**src/rtl/apb_regfile_slave.sv**
```systemverilog
// apb_regfile_slave: APB completer with a NUM_REGS x 32-bit register bank and WAIT_STATES extra access cycles.
// Optional macro APB_SLV_PSLVERR_EN: answer out-of-window or misaligned accesses with Pslverr=1.
module apb_regfile_slave #(
  parameter int          SEL_IDX     = 0,
  parameter logic [31:0] BASE_ADDR   = 32'h0000_0020,
  parameter int          NUM_REGS    = 8,
  parameter int          WAIT_STATES = 1
) (
  input  logic        Hclk,
  input  logic        Hreset,
  input  logic [1:0]  Psel,
  input  logic        Penable,
  input  logic        Pwrite,
  input  logic [31:0] Paddr,
  input  logic [31:0] Pwdata,
  output logic [31:0] Prdata,
  output logic        Pready,
  output logic        Pslverr
);

  localparam int AW = $clog2(NUM_REGS) + 2;
  localparam int IW = AW - 2;

`ifdef APB_SLV_PSLVERR_EN
  localparam bit ERR_EN = 1'b1;
`else
  localparam bit ERR_EN = 1'b0;
`endif

  typedef enum logic [1:0] {IDLE, ACCESS, DONE} state_t;

  state_t        state;
  logic [31:0]   regs [NUM_REGS];
  logic [IW-1:0] lat_idx;
  logic          lat_write;
  logic          lat_hit;
  logic [31:0]   lat_wdata;
  logic [3:0]    cnt;

  logic          sel;
  logic          hit;
  logic [IW-1:0] idx;
  logic          unused_psel;

  assign sel         = Psel[SEL_IDX];
  assign unused_psel = ^Psel;
  assign hit         = (Paddr[31:AW] == BASE_ADDR[31:AW]) && (Paddr[1:0] == 2'b00);
  assign idx         = Paddr[AW-1:2];

  // With no wait states the response leaves on the setup edge, so it comes from the live bus.
  logic          rd_hit;
  logic          rd_write;
  logic [IW-1:0] rd_idx;
  logic [31:0]   rdata_next;
  logic          err_next;

  always_comb begin
    rd_hit   = lat_hit;
    rd_write = lat_write;
    rd_idx   = lat_idx;
    if (state == IDLE) begin
      rd_hit   = hit;
      rd_write = Pwrite;
      rd_idx   = idx;
    end
    rdata_next = (rd_hit && !rd_write) ? regs[rd_idx] : 32'h0;
    err_next   = ERR_EN & !rd_hit;
  end

  always_ff @(posedge Hclk) begin
    if (Hreset) begin
      state     <= IDLE;
      Prdata    <= 32'h0;
      Pready    <= 1'b0;
      Pslverr   <= 1'b0;
      cnt       <= 4'd0;
      lat_idx   <= '0;
      lat_write <= 1'b0;
      lat_hit   <= 1'b0;
      lat_wdata <= 32'h0;
      for (int i = 0; i < NUM_REGS; i++) regs[i] <= 32'h0;
    end else begin
      case (state)
        IDLE: begin
          if (sel && !Penable) begin
            lat_idx   <= idx;
            lat_write <= Pwrite;
            lat_hit   <= hit;
            lat_wdata <= Pwdata;
            cnt       <= 4'(WAIT_STATES);
            if (WAIT_STATES == 0) begin
              state   <= DONE;
              Pready  <= 1'b1;
              Prdata  <= rdata_next;
              Pslverr <= err_next;
            end else begin
              state <= ACCESS;
            end
          end
        end
        ACCESS: begin
          if (!sel) begin
            state <= IDLE;
          end else if (cnt > 4'd1) begin
            cnt <= cnt - 4'd1;
          end else begin
            state   <= DONE;
            Pready  <= 1'b1;
            Prdata  <= rdata_next;
            Pslverr <= err_next;
          end
        end
        DONE: begin
          // The write lands only if the bridge is still presenting the access phase.
          if (lat_write && lat_hit && sel && Penable) regs[lat_idx] <= lat_wdata;
          state   <= IDLE;
          Pready  <= 1'b0;
          Prdata  <= 32'h0;
          Pslverr <= 1'b0;
        end
        default: state <= IDLE;
      endcase
    end
  end

endmodule

```
**config.mk**
```make
export PLATFORM = ihp-sg13g2
export DESIGN_NAME = apb_regfile_slave
export DESIGN_NICKNAME = d
export VERILOG_FILES = /design/src/rtl/apb_regfile_slave.sv
export SDC_FILE = /design/constraint.sdc
export NUM_CORES = 1
export LEC_CHECK = 0
export ABC_AREA = 1
export BUFFER_PORTS_ARGS = -buffer_cell sg13g2_buf_2
export CORE_ASPECT_RATIO = 0.6
export CORE_MARGIN = 25
export CORE_UTILIZATION = 40
export CTS_BUF_LIST = sg13g2_buf_8
export DETAILED_ROUTE_END_ITERATION = 10
export SYNTH_ARGS = -nofsm -noshare
export SYNTH_HDL_FRONTEND = slang
export SYNTH_SLANG_ARGS = --single-unit
```
**constraint.sdc**
```tcl
create_clock -name Hclk -period 1.4 [get_ports Hclk]
set_input_delay 0.28 -clock Hclk [delete_from_list [all_inputs] [get_ports Hclk]]
set_output_delay 0.28 -clock Hclk [all_outputs]
set_load 0.1 [all_outputs]
```
**ihp-sg13g2_excerpts/config.mk**
```make
# Some lines of ihp-sg13g2/config.mk
# The design's config.mk overrides what is set with ?=.
export DONT_USE_CELLS += \
sg13g2_lgcp_1 \
sg13g2_sighold \
sg13g2_slgcp_1 \
sg13g2_dfrbp_2
export IO_PLACER_V ?= Metal2
export IO_PLACER_H ?= Metal3
export MIN_ROUTING_LAYER    ?= Metal2
export MAX_ROUTING_LAYER    ?= Metal5
```
**ihp-sg13g2_excerpts/tech.lef**
```lef
# Some lines of ihp-sg13g2/lef/sg13g2_tech.lef
LAYER Metal1
  TYPE ROUTING ;
  DIRECTION HORIZONTAL ;
  PITCH 0.42 ;
  WIDTH 0.16 ;
END Metal1
LAYER Metal2
  TYPE ROUTING ;
  DIRECTION VERTICAL ;
  PITCH 0.48 ;
  WIDTH 0.20 ;
END Metal2
LAYER Metal3
  TYPE ROUTING ;
  DIRECTION HORIZONTAL ;
  PITCH 0.42 ;
  WIDTH 0.20 ;
END Metal3
LAYER Metal4
  TYPE ROUTING ;
  DIRECTION VERTICAL ;
  PITCH 0.48 ;
  WIDTH 0.20 ;
END Metal4
LAYER Metal5
  TYPE ROUTING ;
  DIRECTION HORIZONTAL ;
  PITCH 0.42 ;
  WIDTH 0.20 ;
END Metal5
# Some lines of ihp-sg13g2/lef/sg13g2_stdcell.lef
SITE CoreSite
  CLASS CORE ;
  SIZE 0.48 BY 3.78 ;
END CoreSite
```
**ihp-sg13g2_excerpts/setRC.tcl**
```tcl
# Some lines of ihp-sg13g2/setRC.tcl
# kohm/um and pF/um, for estimates until the routed wires are extracted.
set_layer_rc -layer Metal2 -resistance 2.53519E-03 -capacitance 1.69121E-04
set_layer_rc -layer Metal3 -resistance 1.54329E-03 -capacitance 1.82832E-04
set_layer_rc -layer Metal4 -resistance 6.31424E-04 -capacitance 1.66454E-04
set_layer_rc -layer Metal5 -resistance 6.84051E-04 -capacitance 8.57431E-05
set_wire_rc -signal -resistance 2.07259E-03 -capacitance 1.73072E-04
set_wire_rc -clock -resistance 2.48603E-03 -capacitance 1.44812E-04
```
**ihp-sg13g2_excerpts/cells.lib**
```liberty
/* Parts of the Liberty data used for synthesis and timing (excerpt, values as in the source). It
   holds, for a selection of cell families, the type with the most total area after synthesis of run
   1. It also covers part of the worst setup path after layout of run 1. Some of that path's arcs
   have their delay table, with only the index points near the path's slews and loads. Everything
   else is left out. */
/* ihp-sg13g2/lib/sg13g2_stdcell_typ_1p20V_25C.lib */
library (sg13g2_stdcell_typ_1p20V_25C) {
  delay_model : table_lookup;
  capacitive_load_unit (1,pf);
  leakage_power_unit : "1pW";
  time_unit : "1ns";
  voltage_unit : "1V";
  nom_temperature : 25;
  nom_voltage : 1.2;
  operating_conditions (sg13g2_stdcell_typ_1p20V_25C) {
    process : 1;
    temperature : 25;
    voltage : 1.2;
  }
  lu_table_template (TIMING_DELAY_7x7ds1) {
    variable_1 : input_net_transition;
    variable_2 : total_output_net_capacitance;
  }
  cell (sg13g2_buf_8) {
    area : 23.5872;
    pin (X) {
      direction : "output";
      function : "A";
      timing () {
        related_pin : "A";
        timing_sense : positive_unate;
        timing_type : combinational;
        cell_rise (TIMING_DELAY_7x7ds1) {
          index_1 ("0.0966, 0.174");
          index_2 ("0.001, 0.1872");
          values ( \
            "0.0936785, 0.167695", \
            "0.118276, 0.194256" \
          );
        }
      }
    }
    pin (A) {
      direction : "input";
      capacitance : 0.00856578;
    }
  }
  cell (sg13g2_dfrbpq_1) {
    area : 48.9888;
    cell_leakage_power : 510.516;
    pin (Q) {
      direction : "output";
      function : "IQ";
    }
    pin (CLK) {
      direction : "input";
      capacitance : 0.00276968;
    }
    pin (D) {
      direction : "input";
      capacitance : 0.00141962;
    }
    pin (RESET_B) {
      direction : "input";
      capacitance : 0.00508666;
    }
    ff (IQ,IQN) {
      clear : "RESET_B'";
      clocked_on : "CLK";
      next_state : "D";
    }
  }
  cell (sg13g2_dfrbpq_2) {
    area : 50.8032;
    pin (Q) {
      direction : "output";
      function : "IQ";
      timing () {
        related_pin : "CLK";
        timing_sense : non_unate;
        timing_type : rising_edge;
        cell_fall (TIMING_DELAY_7x7ds1) {
          index_1 ("0.0186, 0.0966, 0.174");
          index_2 ("0.001, 0.0468");
          values ( \
            "0.166796, 0.229169", \
            "0.204373, 0.266674", \
            "0.229688, 0.291984" \
          );
        }
      }
    }
    pin (CLK) {
      direction : "input";
      capacitance : 0.00277906;
    }
    pin (D) {
      direction : "input";
      capacitance : 0.00142328;
    }
    pin (RESET_B) {
      direction : "input";
      capacitance : 0.00513072;
    }
    ff (IQ,IQN) {
      clear : "RESET_B'";
      clocked_on : "CLK";
      next_state : "D";
    }
  }
  cell (sg13g2_inv_1) {
    area : 5.4432;
    cell_leakage_power : 63.0032;
    pin (Y) {
      direction : "output";
      function : "!(A)";
    }
    pin (A) {
      direction : "input";
      capacitance : 0.00286745;
    }
  }
  cell (sg13g2_inv_2) {
    area : 7.2576;
    pin (Y) {
      direction : "output";
      function : "!(A)";
      timing () {
        related_pin : "A";
        timing_sense : negative_unate;
        timing_type : combinational;
        cell_fall (TIMING_DELAY_7x7ds1) {
          index_1 ("0.0186, 0.0966");
          index_2 ("0.001, 0.0468");
          values ( \
            "0.0173028, 0.0716669", \
            "0.0342181, 0.117249" \
          );
        }
      }
    }
    pin (A) {
      direction : "input";
      capacitance : 0.00567488;
    }
  }
  cell (sg13g2_nand2_1) {
    area : 7.2576;
    cell_leakage_power : 81.2456;
    pin (Y) {
      direction : "output";
      function : "!(A*B)";
    }
    pin (A) {
      direction : "input";
      capacitance : 0.00288593;
    }
    pin (B) {
      direction : "input";
      capacitance : 0.00297812;
    }
  }
  cell (sg13g2_nand2b_2) {
    area : 14.5152;
    pin (Y) {
      direction : "output";
      function : "!(!A_N*B)";
      timing () {
        related_pin : "A_N";
        timing_sense : positive_unate;
        timing_type : combinational;
        cell_rise (TIMING_DELAY_7x7ds1) {
          index_1 ("0.0966, 0.174");
          index_2 ("0.001, 0.0468, 0.078");
          values ( \
            "0.107314, 0.176272, 0.219833", \
            "0.133942, 0.204032, 0.247426" \
          );
        }
      }
      timing () {
        related_pin : "B";
        timing_sense : negative_unate;
        timing_type : combinational;
        cell_fall (TIMING_DELAY_7x7ds1) {
          index_1 ("0.0186, 0.0966, 0.174");
          index_2 ("0.001, 0.0468");
          values ( \
            "0.0274965, 0.129096", \
            "0.0485484, 0.170376", \
            "0.0602434, 0.206255" \
          );
        }
      }
    }
    pin (A_N) {
      direction : "input";
      capacitance : 0.00219968;
    }
    pin (B) {
      direction : "input";
      capacitance : 0.00561566;
    }
  }
  cell (sg13g2_nor3_2) {
    area : 16.3296;
    pin (Y) {
      direction : "output";
      function : "!(A+B+C)";
      timing () {
        related_pin : "C";
        timing_sense : negative_unate;
        timing_type : combinational;
        cell_rise (TIMING_DELAY_7x7ds1) {
          index_1 ("0.0186, 0.0966");
          index_2 ("0.001, 0.0468");
          values ( \
            "0.0462979, 0.253526", \
            "0.0695274, 0.282839" \
          );
        }
      }
    }
    pin (A) {
      direction : "input";
      capacitance : 0.00575969;
    }
    pin (B) {
      direction : "input";
      capacitance : 0.0057518;
    }
    pin (C) {
      direction : "input";
      capacitance : 0.00557185;
    }
  }
  cell (sg13g2_o21ai_1) {
    area : 9.072;
    cell_leakage_power : 126.64;
    pin (Y) {
      direction : "output";
      function : "!((A1+A2)*B1)";
      timing () {
        related_pin : "A2";
        timing_sense : negative_unate;
        timing_type : combinational;
        cell_fall (TIMING_DELAY_7x7ds1) {
          index_1 ("0.0186, 0.0966");
          index_2 ("0.001, 0.0234, 0.039");
          values ( \
            "0.0393224, 0.133673, 0.19786", \
            "0.0625656, 0.168741, 0.233757" \
          );
        }
      }
    }
    pin (A1) {
      direction : "input";
      capacitance : 0.00337155;
    }
    pin (A2) {
      direction : "input";
      capacitance : 0.0033406;
    }
    pin (B1) {
      direction : "input";
      capacitance : 0.00320963;
    }
  }
}
```
== Use of the excerpt's cells after synthesis of run 1 ==
Instances and area
  dfrbpq_1: number 332, area 16264.3 µm²
  nand2_1: number 567, area 4115.1 µm²
  o21ai_1: number 292, area 2649.0 µm²
  inv_1: number 299, area 1627.5 µm²
  buf_8: number 24, area 566.1 µm²
  nor3_2: number 9, area 147.0 µm²
  inv_2: number 4, area 29.0 µm²
  nand2b_2: number 1, area 14.5 µm²
  types not in the excerpt (18): number 495, area 4407.2 µm²
  all cells: number 2023, area 29819.7 µm²

== Worst setup path after layout of run 1, arc by arc ==
With extracted wires. A load is pins plus wire; the timer also models wire resistance, so a delay can differ from the table's value at that load.
Launch
  path type: reg2reg
  clock arrival at the launching flip-flop: 0.3058 ns
Arc by arc
  dfrbpq_2: arc CLK to Q, transitions rise to fall, wire delay to the input 0.0000 ns, slew at the input 0.0332 ns, fanout 3, output load 0.0176 pF, cell delay 0.1964 ns, output arrival 0.5022 ns
  inv_2: arc A to Y, transitions fall to rise, wire delay to the input 0.0001 ns, slew at the input 0.0398 ns, fanout 3, output load 0.0130 pF, cell delay 0.0414 ns, output arrival 0.5436 ns
  nand2_1: arc A to Y, transitions rise to fall, wire delay to the input 0.0000 ns, slew at the input 0.0360 ns, fanout 2, output load 0.0109 pF, cell delay 0.0787 ns, output arrival 0.6224 ns
  nor3_2: arc C to Y, transitions fall to rise, wire delay to the input 0.0001 ns, slew at the input 0.0740 ns, fanout 1, output load 0.0080 pF, cell delay 0.0950 ns, output arrival 0.7175 ns
  nand2b_2: arc B to Y, transitions rise to fall, wire delay to the input 0.0001 ns, slew at the input 0.0913 ns, fanout 2, output load 0.0221 pF, cell delay 0.1023 ns, output arrival 0.8198 ns
  nor2_2: arc B to Y, transitions fall to rise, wire delay to the input 0.0005 ns, slew at the input 0.0859 ns, fanout 1, output load 0.0071 pF, cell delay 0.0706 ns, output arrival 0.8909 ns
  inv_2: arc A to Y, transitions rise to fall, wire delay to the input 0.0000 ns, slew at the input 0.0572 ns, fanout 4, output load 0.0290 pF, cell delay 0.0674 ns, output arrival 0.9583 ns
  nor3_2: arc C to Y, transitions fall to rise, wire delay to the input 0.0002 ns, slew at the input 0.0570 ns, fanout 2, output load 0.0128 pF, cell delay 0.1117 ns, output arrival 1.0703 ns
  nand2b_2: arc A_N to Y, transitions rise to rise, wire delay to the input 0.0001 ns, slew at the input 0.1186 ns, fanout 3, output load 0.0310 pF, cell delay 0.1601 ns, output arrival 1.2305 ns
  buf_8: arc A to X, transitions rise to rise, wire delay to the input 0.0005 ns, slew at the input 0.0977 ns, fanout 8, output load 0.0832 pF, cell delay 0.1246 ns, output arrival 1.3556 ns
  buf_4: arc A to X, transitions rise to rise, wire delay to the input 0.0021 ns, slew at the input 0.0555 ns, fanout 5, output load 0.0248 pF, cell delay 0.1101 ns, output arrival 1.4678 ns
  o21ai_1: arc A2 to Y, transitions rise to fall, wire delay to the input 0.0002 ns, slew at the input 0.0416 ns, fanout 1, output load 0.0068 pF, cell delay 0.0715 ns, output arrival 1.5394 ns
At the end point
  arrival: 1.5395 ns
  data required time: 1.5832 ns
  path slack: 0.0436 ns

==> results.yml, run 1 <==
outcome:
  status: "completed"
global_routing:
  grt_overflow: 0
  grt_antenna_before_repair: 0
  grt_pass1_wl_um: 103000
  grt_max_degree: 9
  grt_pass1_vias: 14635
  grt_use_total_pct: 8.28
cts:
  cts_tree: "built"
  h-tree-depth: 3
  clk_pin_slew_ns: 0.03
  cts_sinks: 332
  cts-root-buf: "buf_8"
  cts_buffer_depth: 3
  clk_latency_ns: 0.31
  cts_hold_buf: 0
  cts_inserted_buffers: 51
flow_run:
  max_cap_viol_count: 0
sta:
  max_freq_mhz: 737
  maxSlewViolCount: 0
  tns_ns: 0
  rsz0062_at_grt: "true"
  fin_skew_ns: 0.00729
  relSlewSlack_pct: 86.7
  min_period_ns: 1.36
  finalCritPeriodShare_pct: 96.9
  finalSetupViolations: 0
  drv_fanout: 0
  finalHoldViolations: 0
  whs_ns: 0.176
  worstMarginPinSlew_ns: 0.334
power_and_ir_drop:
  switching_share_pct: 17.2
  power_switching_mw: 3.44
  power_frac_comb_pct: 8.1
  finalPower_mw: 20.0
  max-vdd-ir-drop_mv: 17.7
  p_int_mw: 16.6
  p_leak_nw: 2460
  p_seq_share_pct: 64.7
  power.density_nw_per_um2: 541
  power_frac_clock_pct: 27.2
critical_path:
  cp_cell_sequence: "inv_2, nand2_1, nor3_2, nand2b_2, nor2_2, inv_2, nor3_2, nand2b_2, buf_8, buf_4, o21ai_1"
  cp-end-kind: "register"
  cp.arrival_ns: 1.54
  slowest_delay_ns: 0.20
  path_buf_inv: 4
  crit_type: "register to register"
  startpoint_type: "register"
  cp.required_ns: 1.58
  crit_fanout: 8
  critical-path-slowest-cell: "dfrbpq_2"
  cp_top_family: "simple AND/OR/NAND/NOR gates"
place:
  io_buffer_count: 101
  place_area_sq_um: 34800
  gp_congestion: 0.545
  dp.final_hpwl_um: 52000
routing:
  first_pass_iters: 5
  num_vias: 14047
  wl_per_cell_um: 25.7
  wl_metal4_um: 1620
  post-route-drc-count: 0
  drtAntennaViolNets: 0
  wirelength_metal2_um: 32800
  dr_wl_metal3_um: 33400
  drtIter0Drc: 688
  drt_wl_total_um: 67900
  viasPerCell: 5.32
worst_hold_path:
  hp-class: "input port to register"
logic_synthesis:
  synthesis.area_sq_um: 29800
  yosys_warnings: 1
  ys_types: 26
  ys_seq_area_share_pct: 54.5
  synth_seq_cells: 332
  synthCells: 2023
  synth_ff_type: "dfrbpq_1"
  syn_area_per_cell_sq_um: 14.7
floorplanning:
  die_area_sq_um: 105000
  start_util_pct: 40.8
  dieWidth_um: 402
  n_tap_cell: 0
  pin_count: 104
  rows: 55
  coreArea_sq_um: 73100
  die_h_um: 261
cells_and_area:
  finalNetCount: 2707
  antennaDiodeCount: 0
  drive_above_1_share_pct: 14.3
  design_area_sq_um: 37000
  area_delta_synth_final_pct: 24.1
  fin_util_pct: 50.6
[flip-flops by register name (all words and copies together), names as in the netlist]
name,flops
Prdata,32
cnt,4
state,2
regs,256
lat_write,1
lat_wdata,32
lat_idx,3
Pready,1
lat_hit,1
[power by group through the flow]
stage / Sequential [mW] / Combinational, mW / Clock, mW
3_3_place_gp: 13.1 / 1.46 / 0
5_1_grt: 12.9 / 1.79 / 5.87
2_1_floorplan: 13.1 / 0.860 / 0
6_report: 12.9 / 1.63 / 5.44
3_5_place_dp: 13.1 / 1.46 / 0
4_1_cts: 12.9 / 1.48 / 5.52
[final cells by class]
class / count / area, sq um
tie: 333 / 2420
inverter: 304 / 1680
multi-input combinational: 1222 / 10200
fill: 4254 / 36100
clock buffer: 57 / 1340
sequential: 332 / 16300
clock inverter: 1 / 10.9
timing repair buffer: 393 / 5090
[logic make-up after synthesis]
family,count (synthesis),share of synthesized area [%]
compound gates,370,11.3
xor+xnor,1,0.0487
buf+inv,467,11.5
flops,332,54.5
other cells,2,0.0487
simple gates,851,22.5
[routing by layer]
layer / global-route usage (%) / vias up / share of wire, %
Metal2: 17.9 / 6280 / 48
Metal5: 0 / - / 0
Metal3: 15.4 / 266 / 49
Metal1: - / 7501 / -
Metal4: 0.0436 / 0 / 2.4
[worst paths after layout]
kind,cells past startpoint,slack [ns],startpoint,endpoint
max,11,0.04,state[0],regs[3][18]
min,3,0.18,Pwdata[1],lat_wdata[1]
max reg2reg,11,0.04,state[0],regs[3][18]
min reg2reg,2,0.28,lat_wdata[9],lat_wdata[9]
[cells in the final DEF (no fill, tap or decap)]
cell,instances
nor2_1,28
a21oi_1,72
nor2b_1,3
nand2_2,15
nor2_2,3
a21o_1,1
buf_4,37
nand2_1,552
dfrbpq_2,2
dfrbpq_1,330
tielo,1
o21ai_1,292
inv_4,4
nor3_2,9
buf_16,10
inv_1,298
nor3_1,2
a221oi_1,1
and2_1,1
tiehi,332
buf_8,138
a21oi_2,4
buf_1,116
inv_2,3
buf_2,149
xnor2_1,1
nand2b_2,4
nand3_1,227
nand2b_1,7
[worst reg2reg max path: cells and delay by family (launching register included)]
| family | cells | stage delay [ns] |
|---|---|---|
| buffers and inverters | 4 | 0.35 |
| DFF | 1 | 0.20 |
| and+or+nand+nor | 6 | 0.62 |
| AOI/OAI and AO/OA | 1 | 0.07 |
[cells in the mapped netlist (2+ instances only)]
master / number / area, sq um
nor3_2: 9 / 147
inv_2: 4 / 29.0
buf_8: 24 / 566
buf_4: 14 / 203
nor3_1: 2 / 18.1
nor2_1: 28 / 203
nor2_2: 3 / 32.7
inv_1: 299 / 1630
nand2b_1: 10 / 90.7
nand3_1: 227 / 2060
nand2_1: 567 / 4120
o21ai_1: 292 / 2650
nor2b_1: 3 / 27.2
buf_2: 52 / 472
a21oi_1: 75 / 680
buf_1: 73 / 530
dfrbpq_1: 332 / 16300
[per-stage QoR]
stage                     std cells  setup slack (ns)
after detailed placement       2579            -0.128
after floorplan                2354             0.137
after global placement         2578           -0.0859
after CTS                      2637          -0.00246
after global routing           2642           -0.0477
final                          2642            0.0436
[repair_timing]
item,4_1_cts,5_1_grt
pin swaps,2,45
setup buffers,0,7
gates resized for setup,14,104
endpoints found under the setup margin,20,208
hold endpoints to repair,0,0
(Power assumes the default switching activity.)
==> run 2: changes to the inputs <==
clock period = 1.7 ns   (was 1.4 ns; I/O delays follow)
==> run 2 against run 1 <==
Compared with the run above: clock power fell by 17%; critical path depth is 2 lower; clock skew up 0.0013 ns; flip-flop and latch count is the same; global-route usage shrank 0.13 points; hold slack improved by 0.054 ns; sequential power shrank 17%; power decreased by 19%; first-iteration DRC count fell by 5.5%; clock-buffer cell count unchanged; cell count is 1.7% lower; critical endpoint is now Prdata[4].
==> results.yml, run 2 (synthesis results as in run 1) <==
outcome:
  status: "completed"
worst_hold_path:
  holdPathEnd: "lat_wdata[10]"
  hold_path.startpoint: "Pwdata[10]"
  hold_depth: 3
  hp-class: "input port to register"
routing:
  viasPerCell: 5.33
  first_pass_iters: 5
  num_vias: 13845
  wl_per_cell_um: 25.5
  post-route-drc-count: 0
  drt_wl_total_um: 66300
  wirelength_metal2_um: 31500
  drtIter0Drc: 650
  wl_metal4_um: 1600
  drtAntennaViolNets: 0
  dr_wl_metal3_um: 33100
cells_and_area:
  fin_util_pct: 47.7
  multi_input_area_sq_um: 10100
  finalNetCount: 2661
  antennaDiodeCount: 0
  drive_above_1_share_pct: 9.51
  seq_area_sq_um: 16300
  fillers: 4402
  top_regs: "regs x256, Prdata x32, lat_wdata x32"
  largest_register_ffs: 256
  max_flop_register: "regs"
  area_delta_synth_final_pct: 16.9
  final_common_cell: "nand2_1"
  layout_common_cells: "566 x nand2_1, 332 x dfrbpq_1, 332 x tiehi"
power_and_ir_drop:
  power.density_nw_per_um2: 466
  finalPower_mw: 16.2
  p_leak_nw: 2530
  max-vdd-ir-drop_mv: 14.1
floorplanning:
  rows: 55
  n_tap_cell: 0
  dieWidth_um: 402
  start_util_pct: 40.8
  die_area_sq_um: 105000
  pin_count: 104
  die_h_um: 261
  coreArea_sq_um: 73100
sta:
  rsz0062_at_grt: "true"
  finalCritPeriodShare_pct: 94.9
  drv_fanout: 0
  relSlewSlack_pct: 81.0
  max_freq_mhz: 620
  tns_ns: 0
  finalSetupViolations: 0
  whs_ns: 0.230
  maxSlewViolCount: 0
  fin_skew_ns: 0.00862
  worstMarginPinSlew_ns: 0.477
  finalHoldViolations: 0
  min_period_ns: 1.61
cts:
  cts_resized: 0
  clk_latency_ns: 0.31
  cts_setup_buffers: 0
  cts-root-buf: "buf_8"
  clk_pin_slew_ns: 0.03
  cts_sinks: 332
  cts_tree: "built"
  cts_buffer_depth: 3
  cts_inserted_buffers: 51
  h-tree-depth: 3
  cts_hold_buf: 0
global_routing:
  grt_pass1_vias: 14374
  grt_pass1_wl_um: 101000
  grt_max_degree: 9
  grt_antenna_before_repair: 0
  grt_overflow: 0
  grt_use_total_pct: 8.16
critical_path:
  rr_endpoint: "Prdata[4]"
  crit_fanout: 8
  crit_type: "register to register"
  reg2reg_depth: 9
  cp-end-kind: "register"
  cp.required_ns: 1.89
  startpoint_type: "register"
  reg2reg_slack_ns: 0.09
  timing.rr.start: "state[1]"
  cp.arrival_ns: 1.80
place:
  gp_congestion: 0.532
  dp.final_hpwl_um: 51300
  io_buffer_count: 101
flow_run:
  max_cap_viol_count: 0
-- run 2: cell count changes in the layout (fill, tap and decap cells not counted), moves of 5 or more --
| cell | before | now |
|---|---|---|
| buf_16 | 10 | 0 |
| buf_1 | 116 | 179 |
| nand2_1 | 552 | 566 |
| buf_2 | 149 | 144 |
| nand2_2 | 15 | 1 |
| buf_4 | 37 | 13 |
| buf_8 | 138 | 68 |
-- run 2: worst max path at each step --
stage,startpoint,end,slack (ns),cells past startpoint
2_1_floorplan,Hreset,regs[0][0],0.38,11
3_3_place_gp,Hreset,regs[1][21],0.02,11
3_5_place_dp,Hreset,regs[1][22],-0.02,11
4_1_cts,state[0],regs[1][22],0.07,11
5_1_grt,state[1],Prdata[4],-0.03,10
6_report,state[1],Prdata[4],0.09,9
-- run 2: critical path, cell delays in order (launching register included) --
cell and delay, ns:
dfrbpq_1 0.20, nor2_2 0.13, a21oi_1 0.19, inv_2 0.22, buf_2 0.19, buf_2 0.14
nand3_1 0.15, nand3_1 0.07, nand3_1 0.11, a21oi_1 0.09
-- run 2: metal layers --
metal | vias up | track usage, % | share of wire, %
Metal3 | 285 | 15.1 | 50
Metal1 | 7405 | - | -
Metal5 | - | 0 | 0.033
Metal4 | 2 | 0.0952 | 2.4
Metal2 | 6153 | 17.6 | 48
-- run 2: through the flow --
step / area (sq um) / worst slack [ns] / instances
6_report: 34900 / 0.0862 / 2596
5_1_grt: 34900 / -0.0299 / 2596
4_1_cts: 34900 / 0.0684 / 2596
3_5_place_dp: 33500 / -0.0158 / 2538
3_3_place_gp: 33500 / 0.0241 / 2538
2_1_floorplan: 32200 / 0.377 / 2354
-- run 2: power breakdown --
group | switching (mW) | internal, mW
combinational | 0.743 | 0.321
clock | 2.04 | 2.47
sequential | 0.0216 | 10.6
total | 2.80 | 13.4
-- run 2: cell type report --
| type | count | area share, % |
|---|---|---|
| clock buffers | 57 | 3.86 |
| repair buffers | 347 | 8.76 |
| clock inverters | 1 | 0.0312 |
| tie cells | 333 | 6.93 |
| inverters | 304 | 4.79 |
| multi-input cells | 1222 | 29.0 |
| flip-flops and latches | 332 | 46.6 |
==> run 3: changes to the inputs <==
CELL_PAD_IN_SITES_DETAIL_PLACEMENT = 0   (was default)
CELL_PAD_IN_SITES_GLOBAL_PLACEMENT = 1   (was default)
PLACE_DENSITY_LB_ADDON = 0.1   (was default)
==> run 3 against run 2 <==
Compared with the run above: cell count increased by 0.69%; clock-buffer cell count increased by 1; non-clock buffer count is 17 higher; clock skew fell by 0.0013 ns; clock power is 2% higher; via count is 0.45% lower; utilization grew 0.61 points; die area is the same; fmax increased by 2.7%; worst setup slack improved by 0.043 ns; critical path type unchanged; critical endpoint is now regs[3][1].
==> results.yml, run 3 (synthesis results as in run 1) <==
power_and_ir_drop:
  p_leak_nw: 2510
  power.density_nw_per_um2: 464
  max-vdd-ir-drop_mv: 18.1
  finalPower_mw: 16.4
place:
  place_area_sq_um: 33900
  dp.final_hpwl_um: 53200
  place_inst: 2552
  io_buffer_count: 101
  gp_congestion: 0.539
  place_ws_ns: -0.0386
worst_hold_path:
  hold_depth: 3
  hp-class: "input port to register"
  hold_path.startpoint: "Pwdata[28]"
  holdPathEnd: "lat_wdata[28]"
outcome:
  status: "completed"
routing:
  viasPerCell: 5.27
  post-route-drc-count: 0
  dr_wl_metal3_um: 36900
  drtIter0Drc: 565
  drt_wl_total_um: 69800
  wl_per_cell_um: 26.7
  drtAntennaViolNets: 0
  wirelength_metal2_um: 32200
  num_vias: 13783
  wl_metal4_um: 673
  first_pass_iters: 5
global_routing:
  use_metal3_pct: 16.9
  grt_max_degree: 9
  grt-busiest-layer: "Metal2"
  use_metal2_pct: 17.4
  grt_use_total_pct: 8.57
  metal4_usage_pct: 0
  grt_antenna_before_repair: 0
  grt_pass1_wl_um: 105000
  grt_pass1_vias: 14722
  grt_overflow: 0
cells_and_area:
  area_delta_synth_final_pct: 18.4
  final_common_cell: "nand2_1"
  antennaDiodeCount: 0
  layout_common_cells: "567 x nand2_1, 332 x dfrbpq_1, 332 x tiehi"
  drive_above_1_share_pct: 10.2
  design_area_sq_um: 35300
  fin_util_pct: 48.3
  finalNetCount: 2678
  fin_cells: 2614
  max_flop_register: "regs"
  largest_register_ffs: 256
  top_regs: "regs x256, Prdata x32, lat_wdata x32"
  fillers: 4379
cts:
  cts_buffer_depth: 3
  h-tree-depth: 3
  cts_sinks: 332
  cts-root-buf: "buf_8"
  clk_pin_slew_ns: 0.03
  cts_inserted_buffers: 51
  clk_latency_ns: 0.31
  cts_tree: "built"
critical_path:
  cp.arrival_ns: 1.75
  timing.rr.start: "state[0]"
  startpoint_type: "register"
  cp-end-kind: "register"
  reg2reg_slack_ns: 0.13
  crit_type: "register to register"
  rr_endpoint: "regs[3][1]"
  reg2reg_depth: 11
  cp.required_ns: 1.88
  crit_fanout: 8
floorplanning:
  coreArea_sq_um: 73100
  die_h_um: 261
  start_util_pct: 40.8
  dieWidth_um: 402
  n_tap_cell: 0
  die_area_sq_um: 105000
  pin_count: 104
  rows: 55
sta:
  maxSlewViolCount: 0
  max_freq_mhz: 637
  finalHoldViolations: 0
  finalCritPeriodShare_pct: 92.4
  tns_ns: 0
  relSlewSlack_pct: 85.8
  worstMarginPinSlew_ns: 0.356
  whs_ns: 0.234
  min_period_ns: 1.57
  fin_skew_ns: 0.00736
  drv_fanout: 0
  finalSetupViolations: 0
  setup_ws_ns: 0.129
flow_run:
  max_cap_viol_count: 0
==> run 3: worst max-delay path by stage <==
stage	to	start	slack [ns]
6_report	regs[3][1]	state[0]	0.13
5_1_grt	regs[3][1]	state[0]	-0.01
4_1_cts	Prdata[7]	state[1]	0.05
3_5_place_dp	Prdata[27]	Paddr[29]	-0.04
3_3_place_gp	Prdata[27]	Paddr[14]	-0.02
2_1_floorplan	regs[0][0]	Hreset	0.38
==> run 3: per-layer routing <==
layer   up-vias  part of all wire, %
Metal1     7447                    -
Metal2     6216                   46
Metal3      120                   53
Metal4        0                 0.96
Metal5        -                    0
==> run 3: layout make-up <==
cell class | instances | area (sq um) | area share [%]
tie | 333 | 2420 | 6.84
timing repair buffer | 364 | 3490 | 9.88
inverter | 304 | 1670 | 4.72
clock inverter | 1 | 5.44 | 0.0154
clock buffer | 58 | 1370 | 3.87
sequential | 332 | 16300 | 46.1
multi-input combinational | 1222 | 10100 | 28.6
==> run 3: critical path: stages (launching register included) <==
cell and delay, ns:
dfrbpq_1 0.20, inv_2 0.04, nand2_1 0.11, nor3_2 0.12, nand2b_2 0.10, nor2_2 0.09, inv_2 0.07, nor3_2 0.13
buf_8 0.13, buf_1 0.26, nand2_1 0.13, o21ai_1 0.06
==> run 3: report_power, final <==
part / switching [mW] / internal, mW
clock: 2.08 / 2.51
sequential: 0.0292 / 10.6
combinational: 0.775 / 0.358
total: 2.88 / 13.5
==> run 3: timing repair <==
action	in CTS	in global routing
resized for setup	0	4
endpoints found under the setup margin	0	14
setup buffers	0	3
hold buffers	0	0
